$ cat src/rtl/box_reset_pkg.sv
// Shared types and the box offset table for the box reset engine.
package box_reset_pkg;

    typedef enum logic [1:0] {
        IDLE,
        LOAD,
        DRAW,
        DONE
    } state_e;

    typedef struct packed {
        logic [7:0] dx;
        logic [6:0] dy;
    } box_off_t;

    localparam logic [2:0] WHITE = 3'b111;
    localparam int MAX_BOXES = 8;

    // Offsets of each box relative to its lane's left column, in draw order.
    localparam box_off_t BOX_OFFSET [MAX_BOXES] = '{
        '{dx: 8'd5, dy: 7'd7},
        '{dx: 8'd0, dy: 7'd19},
        '{dx: 8'd0, dy: 7'd31},
        '{dx: 8'd5, dy: 7'd40},
        '{dx: 8'd5, dy: 7'd46},
        '{dx: 8'd5, dy: 7'd64},
        '{dx: 8'd0, dy: 7'd82},
        '{dx: 8'd0, dy: 7'd97}
    };

endpackage

$ cat src/rtl/box_reset_engine_raster.sv
// Column/row raster counter walking one BOX_W x BOX_H rectangle.
module box_raster_counter #(
    parameter int BOX_W = 4,
    parameter int BOX_H = 4,
    parameter int CW = (BOX_W > 1) ? $clog2(BOX_W) : 1,
    parameter int RW = (BOX_H > 1) ? $clog2(BOX_H) : 1
) (
    input  logic          clk,
    input  logic          rst,
    input  logic          clr_i,
    input  logic          en_i,
    output logic [CW-1:0] cx_o,
    output logic [RW-1:0] cy_o,
    output logic          last_o
);

    logic [CW-1:0] cx_q;
    logic [RW-1:0] cy_q;
    logic          cx_end;
    logic          cy_end;

    assign cx_end = (cx_q == CW'(BOX_W - 1));
    assign cy_end = (cy_q == RW'(BOX_H - 1));

    always_ff @(posedge clk or posedge rst) begin
        if (rst) begin
            cx_q <= '0;
            cy_q <= '0;
        end else if (clr_i) begin
            cx_q <= '0;
            cy_q <= '0;
        end else if (en_i) begin
            if (cx_end) begin
                cx_q <= '0;
                cy_q <= cy_end ? '0 : cy_q + 1'b1;
            end else begin
                cx_q <= cx_q + 1'b1;
            end
        end
    end

    assign cx_o   = cx_q;
    assign cy_o   = cy_q;
    assign last_o = cx_end && cy_end;

endmodule

$ cat src/rtl/box_reset_engine.sv
// Repaints every box of the selected lanes as a filled rectangle, one pixel per cycle.
// Define BOX_RESET_MASK_EN to honour player_mask; otherwise every lane is repainted.
module box_reset_engine
    import box_reset_pkg::*;
#(
    parameter int         NUM_PLAYERS      = 2,
    parameter int         BOXES_PER_PLAYER = 8,
    parameter int         BOX_W            = 4,
    parameter int         BOX_H            = 4,
    parameter int         LANE_X_BASE      = 38,
    parameter int         LANE_X_PITCH     = 80,
    parameter logic [2:0] RESET_COLOUR     = WHITE
) (
    input  logic                   clk,
    input  logic                   reset,
    input  logic                   start,
    input  logic [NUM_PLAYERS-1:0] player_mask,
    output logic [7:0]             x,
    output logic [6:0]             y,
    output logic [2:0]             colour,
    output logic                   plot,
    output logic                   busy,
    output logic                   done
);

    localparam int CW = (BOX_W > 1) ? $clog2(BOX_W) : 1;
    localparam int RW = (BOX_H > 1) ? $clog2(BOX_H) : 1;

    state_e state_q, state_d;
    logic [1:0] p_q, p_d;
    logic [2:0] b_q, b_d;
    logic [3:0] mask_q, mask_d;
    logic [7:0] bx_q, bx_d;
    logic [6:0] by_q, by_d;
    logic       fin_q, fin_d;
    logic [7:0] x_q, x_d;
    logic [6:0] y_q, y_d;
    logic [2:0] colour_q, colour_d;
    logic       plot_q, plot_d;
    logic       busy_q, busy_d;
    logic       done_q, done_d;

    logic [3:0]            mask_in;
    logic [NUM_PLAYERS-1:0] mask_sel;
    logic                  clr, en, last, adv;
    logic                  last_box, last_lane;
    logic [CW-1:0]         cx;
    logic [RW-1:0]         cy;
    logic [7:0]            bx_w;
    box_off_t              off;

`ifdef BOX_RESET_MASK_EN
    assign mask_sel = player_mask;
`else
    // Port stays for drop-in compatibility; every lane is forced on.
    assign mask_sel = player_mask | '1;
`endif
    assign mask_in = 4'(mask_sel);

    box_raster_counter #(
        .BOX_W(BOX_W),
        .BOX_H(BOX_H)
    ) u_raster (
        .clk   (clk),
        .rst   (reset),
        .clr_i (clr),
        .en_i  (en),
        .cx_o  (cx),
        .cy_o  (cy),
        .last_o(last)
    );

    always_comb begin
        state_d = state_q;
        p_d     = p_q;
        b_d     = b_q;
        mask_d  = mask_q;
        bx_d    = bx_q;
        by_d    = by_q;
        fin_d   = 1'b0;
        clr     = 1'b0;
        en      = 1'b0;
        adv     = 1'b0;
        plot_d  = 1'b0;
        x_d     = '0;
        y_d     = '0;

        off       = BOX_OFFSET[b_q];
        bx_w      = 8'(LANE_X_BASE) + 8'(p_q) * 8'(LANE_X_PITCH) + off.dx;
        last_box  = (b_q == 3'(BOXES_PER_PLAYER - 1));
        last_lane = (p_q == 2'(NUM_PLAYERS - 1));

        // The raster counter runs one pixel ahead of the output registers;
        // fin_q marks that the pixel on the outputs is the box's last.
        unique case (state_q)
            IDLE: begin
                if (start) begin
                    mask_d  = mask_in;
                    p_d     = '0;
                    b_d     = '0;
                    clr     = 1'b1;
                    state_d = (mask_in == '0) ? DONE : LOAD;
                end
            end
            LOAD: begin
                if (mask_q[p_q]) begin
                    bx_d    = bx_w;
                    by_d    = off.dy;
                    state_d = DRAW;
                    plot_d  = 1'b1;
                    en      = 1'b1;
                    fin_d   = last;
                end else begin
                    adv = 1'b1;
                end
            end
            DRAW: begin
                if (fin_q) begin
                    adv = 1'b1;
                end else begin
                    plot_d = 1'b1;
                    en     = 1'b1;
                    fin_d  = last;
                end
            end
            DONE: begin
                if (!start) state_d = IDLE;
            end
            default: state_d = IDLE;
        endcase

        if (adv) begin
            if (last_box) begin
                b_d     = '0;
                p_d     = p_q + 2'd1;
                state_d = last_lane ? DONE : LOAD;
            end else begin
                b_d     = b_q + 3'd1;
                state_d = LOAD;
            end
        end

        if (plot_d) begin
            x_d = bx_d + 8'(cx);
            y_d = by_d + 7'(cy);
        end
        colour_d = plot_d ? RESET_COLOUR : 3'd0;
        busy_d   = (state_d == LOAD) || (state_d == DRAW);
        done_d   = (state_d == DONE);
    end

    always_ff @(posedge clk or posedge reset) begin
        if (reset) begin
            state_q  <= IDLE;
            p_q      <= '0;
            b_q      <= '0;
            mask_q   <= '0;
            bx_q     <= '0;
            by_q     <= '0;
            fin_q    <= 1'b0;
            x_q      <= '0;
            y_q      <= '0;
            colour_q <= '0;
            plot_q   <= 1'b0;
            busy_q   <= 1'b0;
            done_q   <= 1'b0;
        end else begin
            state_q  <= state_d;
            p_q      <= p_d;
            b_q      <= b_d;
            mask_q   <= mask_d;
            bx_q     <= bx_d;
            by_q     <= by_d;
            fin_q    <= fin_d;
            x_q      <= x_d;
            y_q      <= y_d;
            colour_q <= colour_d;
            plot_q   <= plot_d;
            busy_q   <= busy_d;
            done_q   <= done_d;
        end
    end

    assign x      = x_q;
    assign y      = y_q;
    assign colour = colour_q;
    assign plot   = plot_q;
    assign busy   = busy_q;
    assign done   = done_q;

endmodule
$ cat config.mk
export PLATFORM = asap7
export DESIGN_NAME = box_reset_engine
export DESIGN_NICKNAME = d
export VERILOG_FILES = /design/src/rtl/box_reset_pkg.sv /design/src/rtl/box_reset_engine_raster.sv /design/src/rtl/box_reset_engine.sv
export SDC_FILE = /design/constraint.sdc
export NUM_CORES = 1
export LEC_CHECK = 0
export BUFFER_PORTS_ARGS = -buffer_cell BUFx2_ASAP7_75t_R
export CAP_MARGIN = 0
export CORE_AREA = 1 1 10.5 10.7
export CORNER = TC
export DETAILED_ROUTE_END_ITERATION = 8
export DIE_AREA = 0 0 11.5 11.7
export GPL_ROUTABILITY_DRIVEN = 0
export PLACE_DENSITY = 0.57
export SYNTH_ARGS = -nofsm -noshare
export SYNTH_HDL_FRONTEND = slang
export SYNTH_SLANG_ARGS = --single-unit
$ cat constraint.sdc
# times in ps, capacitances in fF
create_clock -name clk -period 390 [get_ports clk]
set_clock_uncertainty 5 [all_clocks]
set_input_delay 39 -clock clk [delete_from_list [all_inputs] [get_ports clk]]
set_output_delay 39 -clock clk [all_outputs]
set_load 2 [all_outputs]
# Word level (Yosys, flattened, before mapping)
# Memory sizes are Yosys's and may differ from the RTL's.
# Index checks and enable logic that the tools add are counted.
# op_classes
bitwise	1
n_addsub	8
magnitude_cmp	2
eq_ne	10
reduce_logical	10
n_mux	44
mul	1
# ops
cell	n
2-bit two-way mux	17
15-bit two-way mux	2
8-bit two-way mux	3
7-bit two-way mux	3
3-bit two-way mux	5
2-bit == test, second input constant	6
1-bit two-way mux	9
6-bit by 8-bit adder with 8-bit output, first input constant	1
8-bit by 2-bit adder with 8-bit output	1
8-bit adder	1
2-bit nonzero test	4
7-bit by 2-bit adder with 7-bit output	1
2-bit by 1-bit adder with 2-bit output, second input constant	3
2-bit by 1-bit == test with 1-bit output, second input constant	3
1-bit case mux with 2 select lines	3
2-bit case mux with 3 select lines	1
2-bit AND reduction	3
4-bit >= comparator, second input constant	1
2-bit by 3-bit multiplier with 4-bit output, second input constant	1
3-bit inverter with 4-bit output	1
3-bit by 1-bit adder with 3-bit output, second input constant	1
3-bit == test, second input constant	1
2-bit by 3-bit less-than comparator with 1-bit output, second input constant	1
1-bit binary-select mux with 2-bit select	1
3 further kinds	3
# totals
n_memories	1
word_cells	92
inputBits	5
out_inout_bits	21
mem_bits_ro	120
ff_bits	49
# memory_table
memory	depth	width	rd	rd_clocked_by_memory_dff	wr	line	text
(no name shown)	8	15	1	0	0	box_reset_engine.sv:88	off = BOX_OFFSET[b_q];

# Logic depth before layout (Yosys ltp)
# Gate-level depths: netlist (run 1).
# depth
word_depth	9
mapped_depth	14
mapped_depth_nobuf	12

# Hierarchy
# A second synthesis (run 1) with hierarchy kept.
# unflattened
hier_cells	243
hier_area_um2	35.152
# modules_own_cells
mod	area_per_inst_um2	n_inst	seq_area_each_um2	cells_each
box_reset_engine	31.945	1	15.921	217
box_raster_counter	3.208	1	1.516	26

# Worst setup path after synthesis (run 1)
# No wires, ideal clock.
# synth_path
kind	reg-to-reg
from	reg state_q[1]
to	reg x_q[6] (netlist: x[6])
setup_time_ps	18.7
t_required_ps	366.3
period_less_slack_ps	428.2
arrival_time_ps	404.5
path_slack_ps	-38.2
path_stages_with_launch	13
path_cell_list	DFFASRHQNx1 INVx2 OR4x1 BUFx6f BUFx2 AND2x2 FAx1 INVx1 OR3x1 OR2x2 OR3x1 XNOR2x2 AND2x2
# synth_between
elab_chain_len	4
word_cells_on_any_way	6
# synth_lines
item	line	text
start, declared	box_reset_engine.sv:29	state_e state_q, state_d;
start signal, assigned	box_reset_engine.sv:168	state_q <= state_d;
2-bit by 1-bit == test with 1-bit output	box_reset_engine.sv:95	unique case (state_q)
8-bit two-way mux	box_reset_engine.sv:95	
8-bit by 2-bit adder with 8-bit output	box_reset_engine.sv:144	x_d = bx_d + 8'(cx);
8-bit two-way mux *	box_reset_engine.sv:143	if (plot_d) begin
via x_d[6]	box_reset_engine.sv:36	logic [7:0] x_q, x_d;
end signal, assigned	box_reset_engine.sv:161	x_q <= '0;
end signal, assigned	box_reset_engine.sv:175	x_q <= x_d;
end, declared	box_reset_engine.sv:36	
# Mark *: on every way through the listed nets, which the timed path passes. The rest lies on a longest branch.
# A chain may end at the register's enable or synchronous reset.

# Final worst setup path (run 1)
# Ends and elaborated chain as after synthesis.

==> flow_metrics.tcl, run 1 <==
set metrics [dict create \
    intPower_w 0.000439 \
    synth-adder-area-share 0.0118 \
    worstSetupPathType "reg -> reg" \
    min_period_ps 401 \
    syn_area_per_cell_um2 0.150 \
    n_antenna_cell 0 \
    netlist_instances 231 \
    area_growth_pct 19.5 \
    hold_class "in -> async" \
    clkPwrFrac 0.087 \
    drt_iter0_drc 72 \
    critPathArrivalTime_ps 438 \
    vias 2140 \
    tightest_slew_ps 199 \
    via_per_inst 5.54 \
    rows 35 \
    htree_levels 2 \
    cts_tree "done" \
    cts_buffer_depth 2 \
    leakage_nw 28.1 \
    fmax_mhz 2490 \
    synth_compound_area_frac 0.142 \
    track_usage 0.0508 \
    routed-wl-m3_um 264 \
    required_ps 427 \
    final-setup-viol-count 3 \
    slowest_delay_ps 86 \
    clockRootBuffer "BUFx2" \
    ys_seq_area_frac 0.504 \
    drc 0 \
    crit_top_cell "OR3x1" \
    max_cap_viol_count 0 \
    clkTransAtPathRegs_ps 42 \
    numClockSinks 46 \
    setup_tns_ps -26.7 \
    grt_pass1_vias 1976 \
    die-width_um 11.5 \
    ir_worst_vdd_mv 4.33 \
    ys_seq_elements 46 \
    drt_wl_total_um 526 \
    finalNonFillerCells 386 \
    cp_cell_sequence "AND4x1 -> OA211x2 -> AO21x2 -> NAND2x2 -> FAx1 -> INVx1 -> OR3x1 -> OR2x2 -> OR3x1 -> XNOR2x2 -> AND2x2" \
    nets 322 \
    m2Wirelength_um 214 \
    slew_viol_final 0 \
    grt_pass1_wl_um 899 \
    seqPwrFrac 0.309 \
    path_max_fanout 7 \
    io_pins 26 \
    worst_slack_ps -11.0 \
    start_util 0.387 \
    dp_cells 375 \
    grt_overflow 0 \
    pre_cts_slack_ps -19.7 \
    cts_made_buffers 5 \
    p_sw_frac 0.403 \
    maxSlewHeadroom 0.377 \
    synth_warnings 1 \
    period_share 1.03 \
    synth_comb_area_leader "simple AND/OR/NAND/NOR gates" \
    start_kind "flip-flop" \
    die-area_um2 135 \
    grt_max_degree 47 \
    synth_xor_area_frac 0.0464 \
    slowest_stage "DFFASRHQNx1" \
    power_density_nw_per_um2 17800 \
    power_frac_comb 0.604 \
    ant_nets 0 \
    fp.dieH_um 11.7 \
    p_switching_w 0.000296 \
    core-area_um2 89.3 \
    drt-wirelength-per-cell_um 1.36 \
    hold_ws_ps 17.7 \
    final_hold_viol_count 0 \
    drive_above_1_share 0.348 \
    rsz0062_at_grt "true" \
    utilization 0.463 \
    drt-pass1-iter-count 3 \
    ys_types 35 \
    violations "setup timing" \
    ctsHoldBuffers 0 \
    cp-end-kind "flip-flop" \
    syn-cell-area_um2 34.6 \
    numPortBuffers 23 \
    outcome "finished with violations" \
    synth_flop_cell "DFFASRHQNx1" \
    hpwl_um 404 \
    clk-insertion-delay-late_ps 55 \
    async_reset_ff_frac 1.00 \
    route.m4.wl_um 37 \
    yosys.area_share.simple 0.187 \
]
==> power groups by stage <==
stage / Sequential (W) / Combinational (W) / Clock, W
2_1_floorplan: 0.000226 / 0.000404 / 0
3_3_place_gp: 0.000232 / 0.000432 / 0
3_5_place_dp: 0.000233 / 0.000434 / 0
4_1_cts: 0.000228 / 0.000447 / 0.0000658
5_1_grt: 0.000231 / 0.000468 / 0.0000707
6_report: 0.000227 / 0.000444 / 0.0000637
==> cells in the mapped netlist (all sizes together), types with 8 or more instances <==
master      n  share of area
AND2       12          0.033
AND3       14          0.036
AO21       15          0.038
AOI21       8          0.027
BUF        14          0.048
DFFASRHQN  46           0.50
INV        44          0.059
NOR2        8          0.022
OA21        9          0.027
OA211       8          0.027
OR2         8          0.020
OR3         9          0.023
XNOR2      10          0.046
==> layout by cell type (no fill, tap or decap), types with 5 or more instances in the layout <==
| cell | instances |
|---|---|
| BUFx2 | 29 |
| AND3x1 | 13 |
| OR2x2 | 8 |
| NAND2x1 | 5 |
| NOR2x1 | 7 |
| OA211x2 | 8 |
| XNOR2x2 | 10 |
| OA21x2 | 9 |
| OR3x1 | 9 |
| AND2x2 | 11 |
| AOI21x1 | 8 |
| BUFx3 | 22 |
| DFFASRHQNx1 | 46 |
| AO21x1 | 14 |
| TIEHIx1 | 46 |
| INVx1 | 40 |
==> worst paths after layout <==
check                      depth (start not counted)        end  slack, ps  startpoint
setup / recovery                                  11       x[6]        -11  state_q[1]
hold / removal                                     2       done         18       reset
setup reg to reg                                  11       x[6]        -11  state_q[1]
hold reg to reg                                    1    by_q[6]         51     by_q[6]
max in group asynchronous                          2     b_q[1]        319       reset
min in group clk                                   3  mask_q[0]         23       start
==> metrics by stage <==
stage          power, W  cell area (µm²)
6_report       0.000735             41.3
5_1_grt        0.000769             41.3
4_1_cts        0.000741             41.3
3_5_place_dp   0.000667             40.4
3_3_place_gp   0.000664             40.4
2_1_floorplan  0.000630             36.7
==> logic make-up after synthesis <==
logic type,count (synthesis)
other,1
AO/OA/AOI/OAI,46
XOR/XNOR,10
adder cells (fa/ha/maj),2
AND/OR/NAND/NOR,68
buffers and inverters,58
flip-flops,46
==> sequential cells by signal (all words and copies together) (netlist names) <==
signal,flops
u_raster.cx_o,2
mask_q,1
state_q,2
u_raster.cy_o,2
by_q,7
y,7
colour,1
done,1
x,8
fin_q,1
busy,1
b_q,3
bx_q,8
p_q,2
==> layout make-up <==
cell class / count / area (µm²)
Inverter: 44 / 2.07
Clock buffer: 6 / 0.437
Sequential cell: 46 / 17.4
Fill cell: 479 / 48.0
Tap cell: 70 / 2.04
Timing Repair Buffer: 46 / 3.72
Tie cell: 46 / 2.01
Multi-Input combinational cell: 126 / 13.5
Clock inverter: 2 / 0.160
==> layer usage <==
layer | share of wire | vias to the layer above | global-route usage
M7 | 0 | - | 0
M4 | 0.070 | 11 | 0.0144
M5 | 0.017 | 0 | 0.0121
M3 | 0.50 | 71 | 0.104
M2 | 0.41 | 1204 | 0.117
M6 | 0 | 0 | 0
M1 | - | 854 | -
==> worst max-delay path, delay by kind of cell, from the launching register on <==
| kind | cells | cell delay (ps) |
|---|---|---|
| DFF | 1 | 86 |
| AOI/OAI and AO/OA | 2 | 55 |
| xor gates and xnor gates | 1 | 30 |
| buffers and inverters | 1 | 19 |
| and+or+nand+nor | 6 | 164 |
| adders and majority gates | 1 | 27 |
==> repair_timing <==
action                                  4_1_cts  5_1_grt
cloned                                        0        0
endpoints found under the setup margin        7        7
setup buffers                                 3        0
pin swaps                                     4        0
gates resized for setup                       2        0
No activity file was read; power rests on OpenSTA's default activity.
==> run 2: changes to the inputs <==
--- a/config.mk
+++ b/config.mk
@@ -12,7 +12,7 @@
 export DETAILED_ROUTE_END_ITERATION = 8
 export DIE_AREA = 0 0 11.5 11.7
 export GPL_ROUTABILITY_DRIVEN = 0
-export PLACE_DENSITY = 0.57
+export PLACE_DENSITY = 0.55
 export SYNTH_ARGS = -nofsm -noshare
 export SYNTH_HDL_FRONTEND = slang
 export SYNTH_SLANG_ARGS = --single-unit
==> constraint.sdc (replaced) <==
# times in ps, capacitances in fF
create_clock -name clk -period 408 [get_ports clk]
set_clock_uncertainty 5 [all_clocks]
set_input_delay 40.8 -clock clk [delete_from_list [all_inputs] [get_ports clk]]
set_output_delay 40.8 -clock clk [all_outputs]
set_load 2 [all_outputs]
==> run 2 against run 1 <==
The run now ends clean. Combinational power is 5.4% lower. Sequential power is 5% lower. Critical path depth up 1. Clock-buffer cell count grew 1. Routed wire length up 2.1%. Worst setup slack improved by 15 ps. Global-route usage hardly changed.
==> flow_metrics.tcl, run 2 (same netlist as run 1, synthesis figures left out) <==
set metrics [dict create \
    clkTransAtPathRegs_ps 41 \
    rsz0062_at_grt "true" \
    via_per_inst 5.57 \
    required_ps 443 \
    worstSetupPathType "reg -> reg" \
    slew_viol_final 0 \
    start_kind "flip-flop" \
    final_hold_viol_count 0 \
    start_util 0.387 \
    drc 0 \
    fillers 470 \
    rows 35 \
    power_density_nw_per_um2 17200 \
    worst_slack_ps 3.70 \
    gr-usage-m4 0.0144 \
    core-area_um2 89.3 \
    die-width_um 11.5 \
    layout_common_cells "DFFASRHQNx1, TIEHIx1, INVx1" \
    vias 2122 \
    final-setup-viol-count 0 \
    period_share 0.991 \
    hold_class "in -> async" \
    r2r_setup_slack_ps 4 \
    maxSlewHeadroom 0.378 \
    max_cap_viol_count 0 \
    ant_nets 0 \
    area_growth_pct 19.1 \
    r2r-start "state_q[0]" \
    fp.dieH_um 11.7 \
    clockRootBuffer "BUFx2" \
    drt-pass1-iter-count 4 \
    cp-end-kind "flip-flop" \
    slowest_stage "DFFASRHQNx1" \
    nets 318 \
    utilization 0.461 \
    cts_buffer_depth 2 \
    pre_cts_slack_ps -6.19 \
    clk-insertion-delay-late_ps 55 \
    drt-wirelength-per-cell_um 1.41 \
    numClockSinks 46 \
    slowest_delay_ps 79 \
    regArea_um2 17.4 \
    grt_max_degree 47 \
    grt_overflow 0 \
    die-area_um2 135 \
    htree_levels 2 \
    fmax_mhz 2470 \
    grt_busiest_layer "M2" \
    cts_made_buffers 5 \
    ctsHoldBuffers 0 \
    setup.worst_path.start "state_q[0]" \
    drt_wl_total_um 537 \
    drt_iter0_drc 48 \
    critPathArrivalTime_ps 439 \
    hpwl_um 413 \
    outcome "finished clean" \
    grt_pass1_vias 1993 \
    n_antenna_cell 0 \
    dp_cells 370 \
    leakage_nw 27.9 \
    finalNonFillerCells 381 \
    numPortBuffers 23 \
    crit_buf_inv 2 \
    io_pins 26 \
    drive_above_1_share 0.338 \
    total_power_w 0.000710 \
    multiInputGateArea_um2 13.5 \
    gr-usage-m2 0.118 \
    cts_tree "done" \
    min_period_ps 404 \
    crit_family "simple AND/OR/NAND/NOR gates" \
    track_usage 0.0511 \
    path_max_fanout 3 \
    grt_use_m3 0.105 \
    cp_cell_sequence "INVx4 -> AND4x1 -> OA211x2 -> AO21x2 -> NAND2x2 -> FAx1 -> INVx1 -> OR3x1 -> OR2x2 -> OR3x1 -> XNOR2x2 -> AND2x2" \
    crit_top_cell "OR3x1" \
    ir_worst_vdd_mv 3.92 \
    grt_pass1_wl_um 906 \
    tightest_slew_ps 199 \
]
==> run 2: cell types whose count changed in the layout (fill, tap and decap cells not counted) <==
cell / before / now
BUFx3: 22 / 18
BUFx2: 29 / 28
BUFx10: 0 / 2
BUFx6f: 0 / 1
INVx3: 1 / 0
BUFx4f: 1 / 0
INVx4: 2 / 1
==> run 2: layout make-up <==
type	count	share of cell area
clock buffer	7	0.0188
inverter	44	0.0502
multi-input combinational	126	0.327
sequential	46	0.423
tap	70	0.0495
tie	46	0.0488
timing repair buffer	42	0.0824
==> run 2: what timing repair did <==
| action | in CTS | in global routing |
|---|---|---|
| endpoints found under the setup margin | 4 | 2 |
| gates resized for setup | 3 | 0 |
| setup buffers | 3 | 1 |
| pin swaps | 3 | 0 |
==> run 2: final timing paths <==
kind | to | cells past startpoint
worst min register to register | by_q[6] | 1
worst max-delay path | x[6] | 12
worst min-delay path | x[1] | 2
worst max register to register | x[6] | 12
min in group clk | mask_q[0] | 3
max in group asynchronous | bx_q[6] | 2
==> run 2: routing by layer <==
layer / share of wire / routed length [µm]
M7: 0 / 0
M6: 0 / 0
M5: 0.020 / 11
M4: 0.078 / 42
M3: 0.50 / 269
M2: 0.40 / 213
==> run 2: power by group <==
| part | switching (W) | internal [W] | total (W) | leakage [nW] |
|---|---|---|---|---|
| clock | 0.0000413 | 0.0000331 | 0.0000744 | 0.955 |
| sequential | 0.0000307 | 0.000185 | 0.000216 | 7.58 |
| combinational | 0.000208 | 0.000212 | 0.000420 | 19.4 |
| total | 0.000280 | 0.000431 | 0.000710 | 27.9 |
==> run 2: metrics by stage <==
stage          setup TNS (ps)  area [µm²]  hold WS, ps
6_report                    0        41.2         20.8
4_1_cts                     0        41.1         22.7
3_5_place_dp            -11.2        40.0         52.9
5_1_grt                 -16.0        41.2         20.9
3_3_place_gp            -7.12        40.0         52.8
2_1_floorplan           -7.50        36.7         50.8
==> run 3: changes to the inputs <==
--- a/config.mk
+++ b/config.mk
@@ -12,7 +12,9 @@
 export DETAILED_ROUTE_END_ITERATION = 8
 export DIE_AREA = 0 0 11.5 11.7
 export GPL_ROUTABILITY_DRIVEN = 0
-export PLACE_DENSITY = 0.55
+export PLACE_DENSITY = 0.56
 export SYNTH_ARGS = -nofsm -noshare
 export SYNTH_HDL_FRONTEND = slang
+export SYNTH_HIERARCHICAL = 1
+export SYNTH_MINIMUM_KEEP_SIZE = 0
 export SYNTH_SLANG_ARGS = --single-unit
==> run 3 against run 2 <==
Core utilization is 0.54 points higher. Synthesized cell count is 5.2% higher. Clock power is 0.7% higher. Worst setup slack better by 12 ps. Critical path type unchanged. Worst hold slack worse by 9.5 ps. Largest cell class unchanged. Total power is 23% lower. Sequential share of layout area is 0.49 points lower. Flip-flop and latch count stayed put.
==> flow_metrics.tcl, run 3 <==
set metrics [dict create \
    area_growth_pct 18.6 \
    fillers 475 \
    grt_max_degree 43 \
    maxSlewHeadroom 0.597 \
    drt-wirelength-per-cell_um 1.40 \
    die-area_um2 135 \
    tightest_slew_ps 129 \
    hold_class "in -> async" \
    route.m4.wl_um 39 \
    slowest_stage "DFFASRHQNx1" \
    start_util 0.394 \
    clkPwrFrac 0.137 \
    htree_levels 2 \
    slew_viol_final 0 \
    fmax_mhz 2550 \
    yosys.area.top_type "DFFASRHQNx1" \
    crit_family "simple AND/OR/NAND/NOR gates" \
    setup_tns_ps 0 \
    drt-pass1-iter-count 3 \
    hpwl_um 404 \
    grt_overflow 0 \
    cp_cell_sequence "INVx1 -> OR4x1 -> OR3x1 -> OA21x2 -> AND2x2 -> FAx1 -> INVx1 -> OA211x2 -> AND3x1 -> XOR2x2 -> AND2x2" \
    cts_buffer_depth 2 \
    intPower_w 0.000338 \
    required_ps 444 \
    power_density_nw_per_um2 13100 \
    core-area_um2 89.3 \
    synth_warnings 33 \
    yosys-top-cells-area "DFFASRHQNx1, INVx1, AND2x2" \
    yosysTopAreaCellShare 0.496 \
    total_power_w 0.000545 \
    clkTransAtPathRegs_ps 40 \
    start_kind "flip-flop" \
    regArea_um2 17.4 \
    ys_seq_elements 46 \
    fp.dieH_um 11.7 \
    layout_common_cells "DFFASRHQNx1, TIEHIx1, INVx1" \
    io_pins 26 \
    synth_flop_cell "DFFASRHQNx1" \
    final_hold_viol_count 0 \
    async_reset_ff_frac 1.00 \
    vias 2144 \
    drc 0 \
    yosysMostFrequentCell "DFFASRHQNx1" \
    synth_comb_area_leader "simple AND/OR/NAND/NOR gates" \
    drt_wl_total_um 545 \
    clk-insertion-delay-late_ps 55 \
    r2r_setup_slack_ps 16 \
    grt_busiest_layer "M2" \
    crit_buf_inv 2 \
    synth-adder-area-share 0.0116 \
    multiInputGateArea_um2 14.3 \
    ir_worst_vdd_mv 3.20 \
    ys_seq_area_frac 0.496 \
    synth_compound_area_frac 0.129 \
    max_cap_viol_count 0 \
    critPathArrivalTime_ps 428 \
    n_antenna_cell 0 \
    grt_pass1_vias 2037 \
    period_share 0.962 \
    numClockSinks 46 \
    rr_worst_depth 11 \
    outcome "finished clean" \
    track_usage 0.0536 \
    nets 326 \
    drive_above_1_share 0.319 \
    p_sw_frac 0.380 \
    netlist_instances 243 \
    r2r-end "y[4]" \
    via_per_inst 5.50 \
    seqPwrFrac 0.335 \
    gr-usage-m2 0.120 \
    p_switching_w 0.000207 \
    design_area_um2 41.7 \
    final-setup-viol-count 0 \
    clockRootBuffer "BUFx2" \
    min_period_ps 392 \
    slowest_delay_ps 74 \
    m2Wirelength_um 214 \
    synthTopCellsByCount "DFFASRHQNx1, INVx1, AND2x2" \
    syn-cell-area_um2 35.2 \
    cts.repair.resized 0 \
    drt_iter0_drc 83 \
    ant_nets 0 \
    routed-wl-m3_um 273 \
    yosys.area_share.simple 0.201 \
    cts_made_buffers 5 \
    path_max_fanout 4 \
    cts_tree "done" \
    r2r-start "p_q[1]" \
    power_frac_comb 0.528 \
    die-width_um 11.5 \
    numPortBuffers 23 \
    grt_use_m3 0.110 \
    grt_pass1_wl_um 938 \
    ys_types 31 \
    gr-usage-m4 0.0159 \
    place_area_um2 40.6 \
    cp-end-kind "flip-flop" \
    leakage_nw 29.1 \
    rows 35 \
    worstSetupPathType "reg -> reg" \
    rsz0062_at_grt "false" \
    syn_area_per_cell_um2 0.145 \
    synth_xor_area_frac 0.0647 \
]
run 3: cell type report:
type | count | area share
clock buffers | 8 | 0.0196
inverters | 47 | 0.0500
multi-input cells | 135 | 0.343
tie cells | 46 | 0.0483
repair buffers | 38 | 0.0721
well taps | 70 | 0.0490
flip-flops and latches | 46 | 0.418
run 3: kinds of logic (layout without fill, tap and decap cells):
logic type      count (synthesis)  count (layout)
simple gates                   76              76
buf+inv                        60              93
flops                          46              46
compound gates                 43              43
xor+xnor                       14              14
fa+ha+maj                       2               2
other cells                     2              46
run 3: worst max-delay path by stage:
stage	to	from	cells past startpoint
floorplan	y[4]	state_q[1]	12
global placement	y[4]	p_q[1]	11
detailed placement	y[4]	p_q[1]	11
CTS	y[4]	p_q[1]	11
global route	y[4]	p_q[1]	11
finish	y[4]	p_q[1]	11
run 3: layer usage:
layer | part of all wire | up-vias
M1 | - | 861
M2 | 0.39 | 1193
M3 | 0.50 | 77
M4 | 0.072 | 13
M5 | 0.029 | 0
M6 | 0 | 0
M7 | 0 | -
run 3: per-stage QoR:
stage	std cells	util	hold WS [ps]	setup slack (ps)
2_1_floorplan	287	-	23.3	3.36
3_3_place_gp	378	0.454	45.1	19.7
3_5_place_dp	378	0.454	45.2	17.3
4_1_cts	388	0.465	2.20	9.76
5_1_grt	390	0.467	7.43	1.97
6_report	390	0.467	11.3	15.6
run 3: power by group through the flow:
stage | clock (W) | combinational (W) | sequential (W)
6_report | 0.0000749 | 0.000288 | 0.000182
5_1_grt | 0.0000810 | 0.000306 | 0.000185
4_1_cts | 0.0000766 | 0.000291 | 0.000183
3_5_place_dp | 0 | 0.000291 | 0.000187
3_3_place_gp | 0 | 0.000289 | 0.000187
2_1_floorplan | 0 | 0.000246 | 0.000186
run 3: repair_timing:
item / in CTS / in global routing
setup endpoints to repair: 0 / 1
setup buffers: 0 / 1
endpoints found under the hold margin: 4 / 1
hold buffers: 2 / 1
run 3: worst register-to-register path, stage by stage (launching register included):
cell and delay, ps:
DFFASRHQNx1 74, INVx1 17, OR4x1 46, OR3x1 31, OA21x2 22, AND2x2 24, FAx1 31, INVx1 13
OA211x2 44, AND3x1 22, XOR2x2 32, AND2x2 19
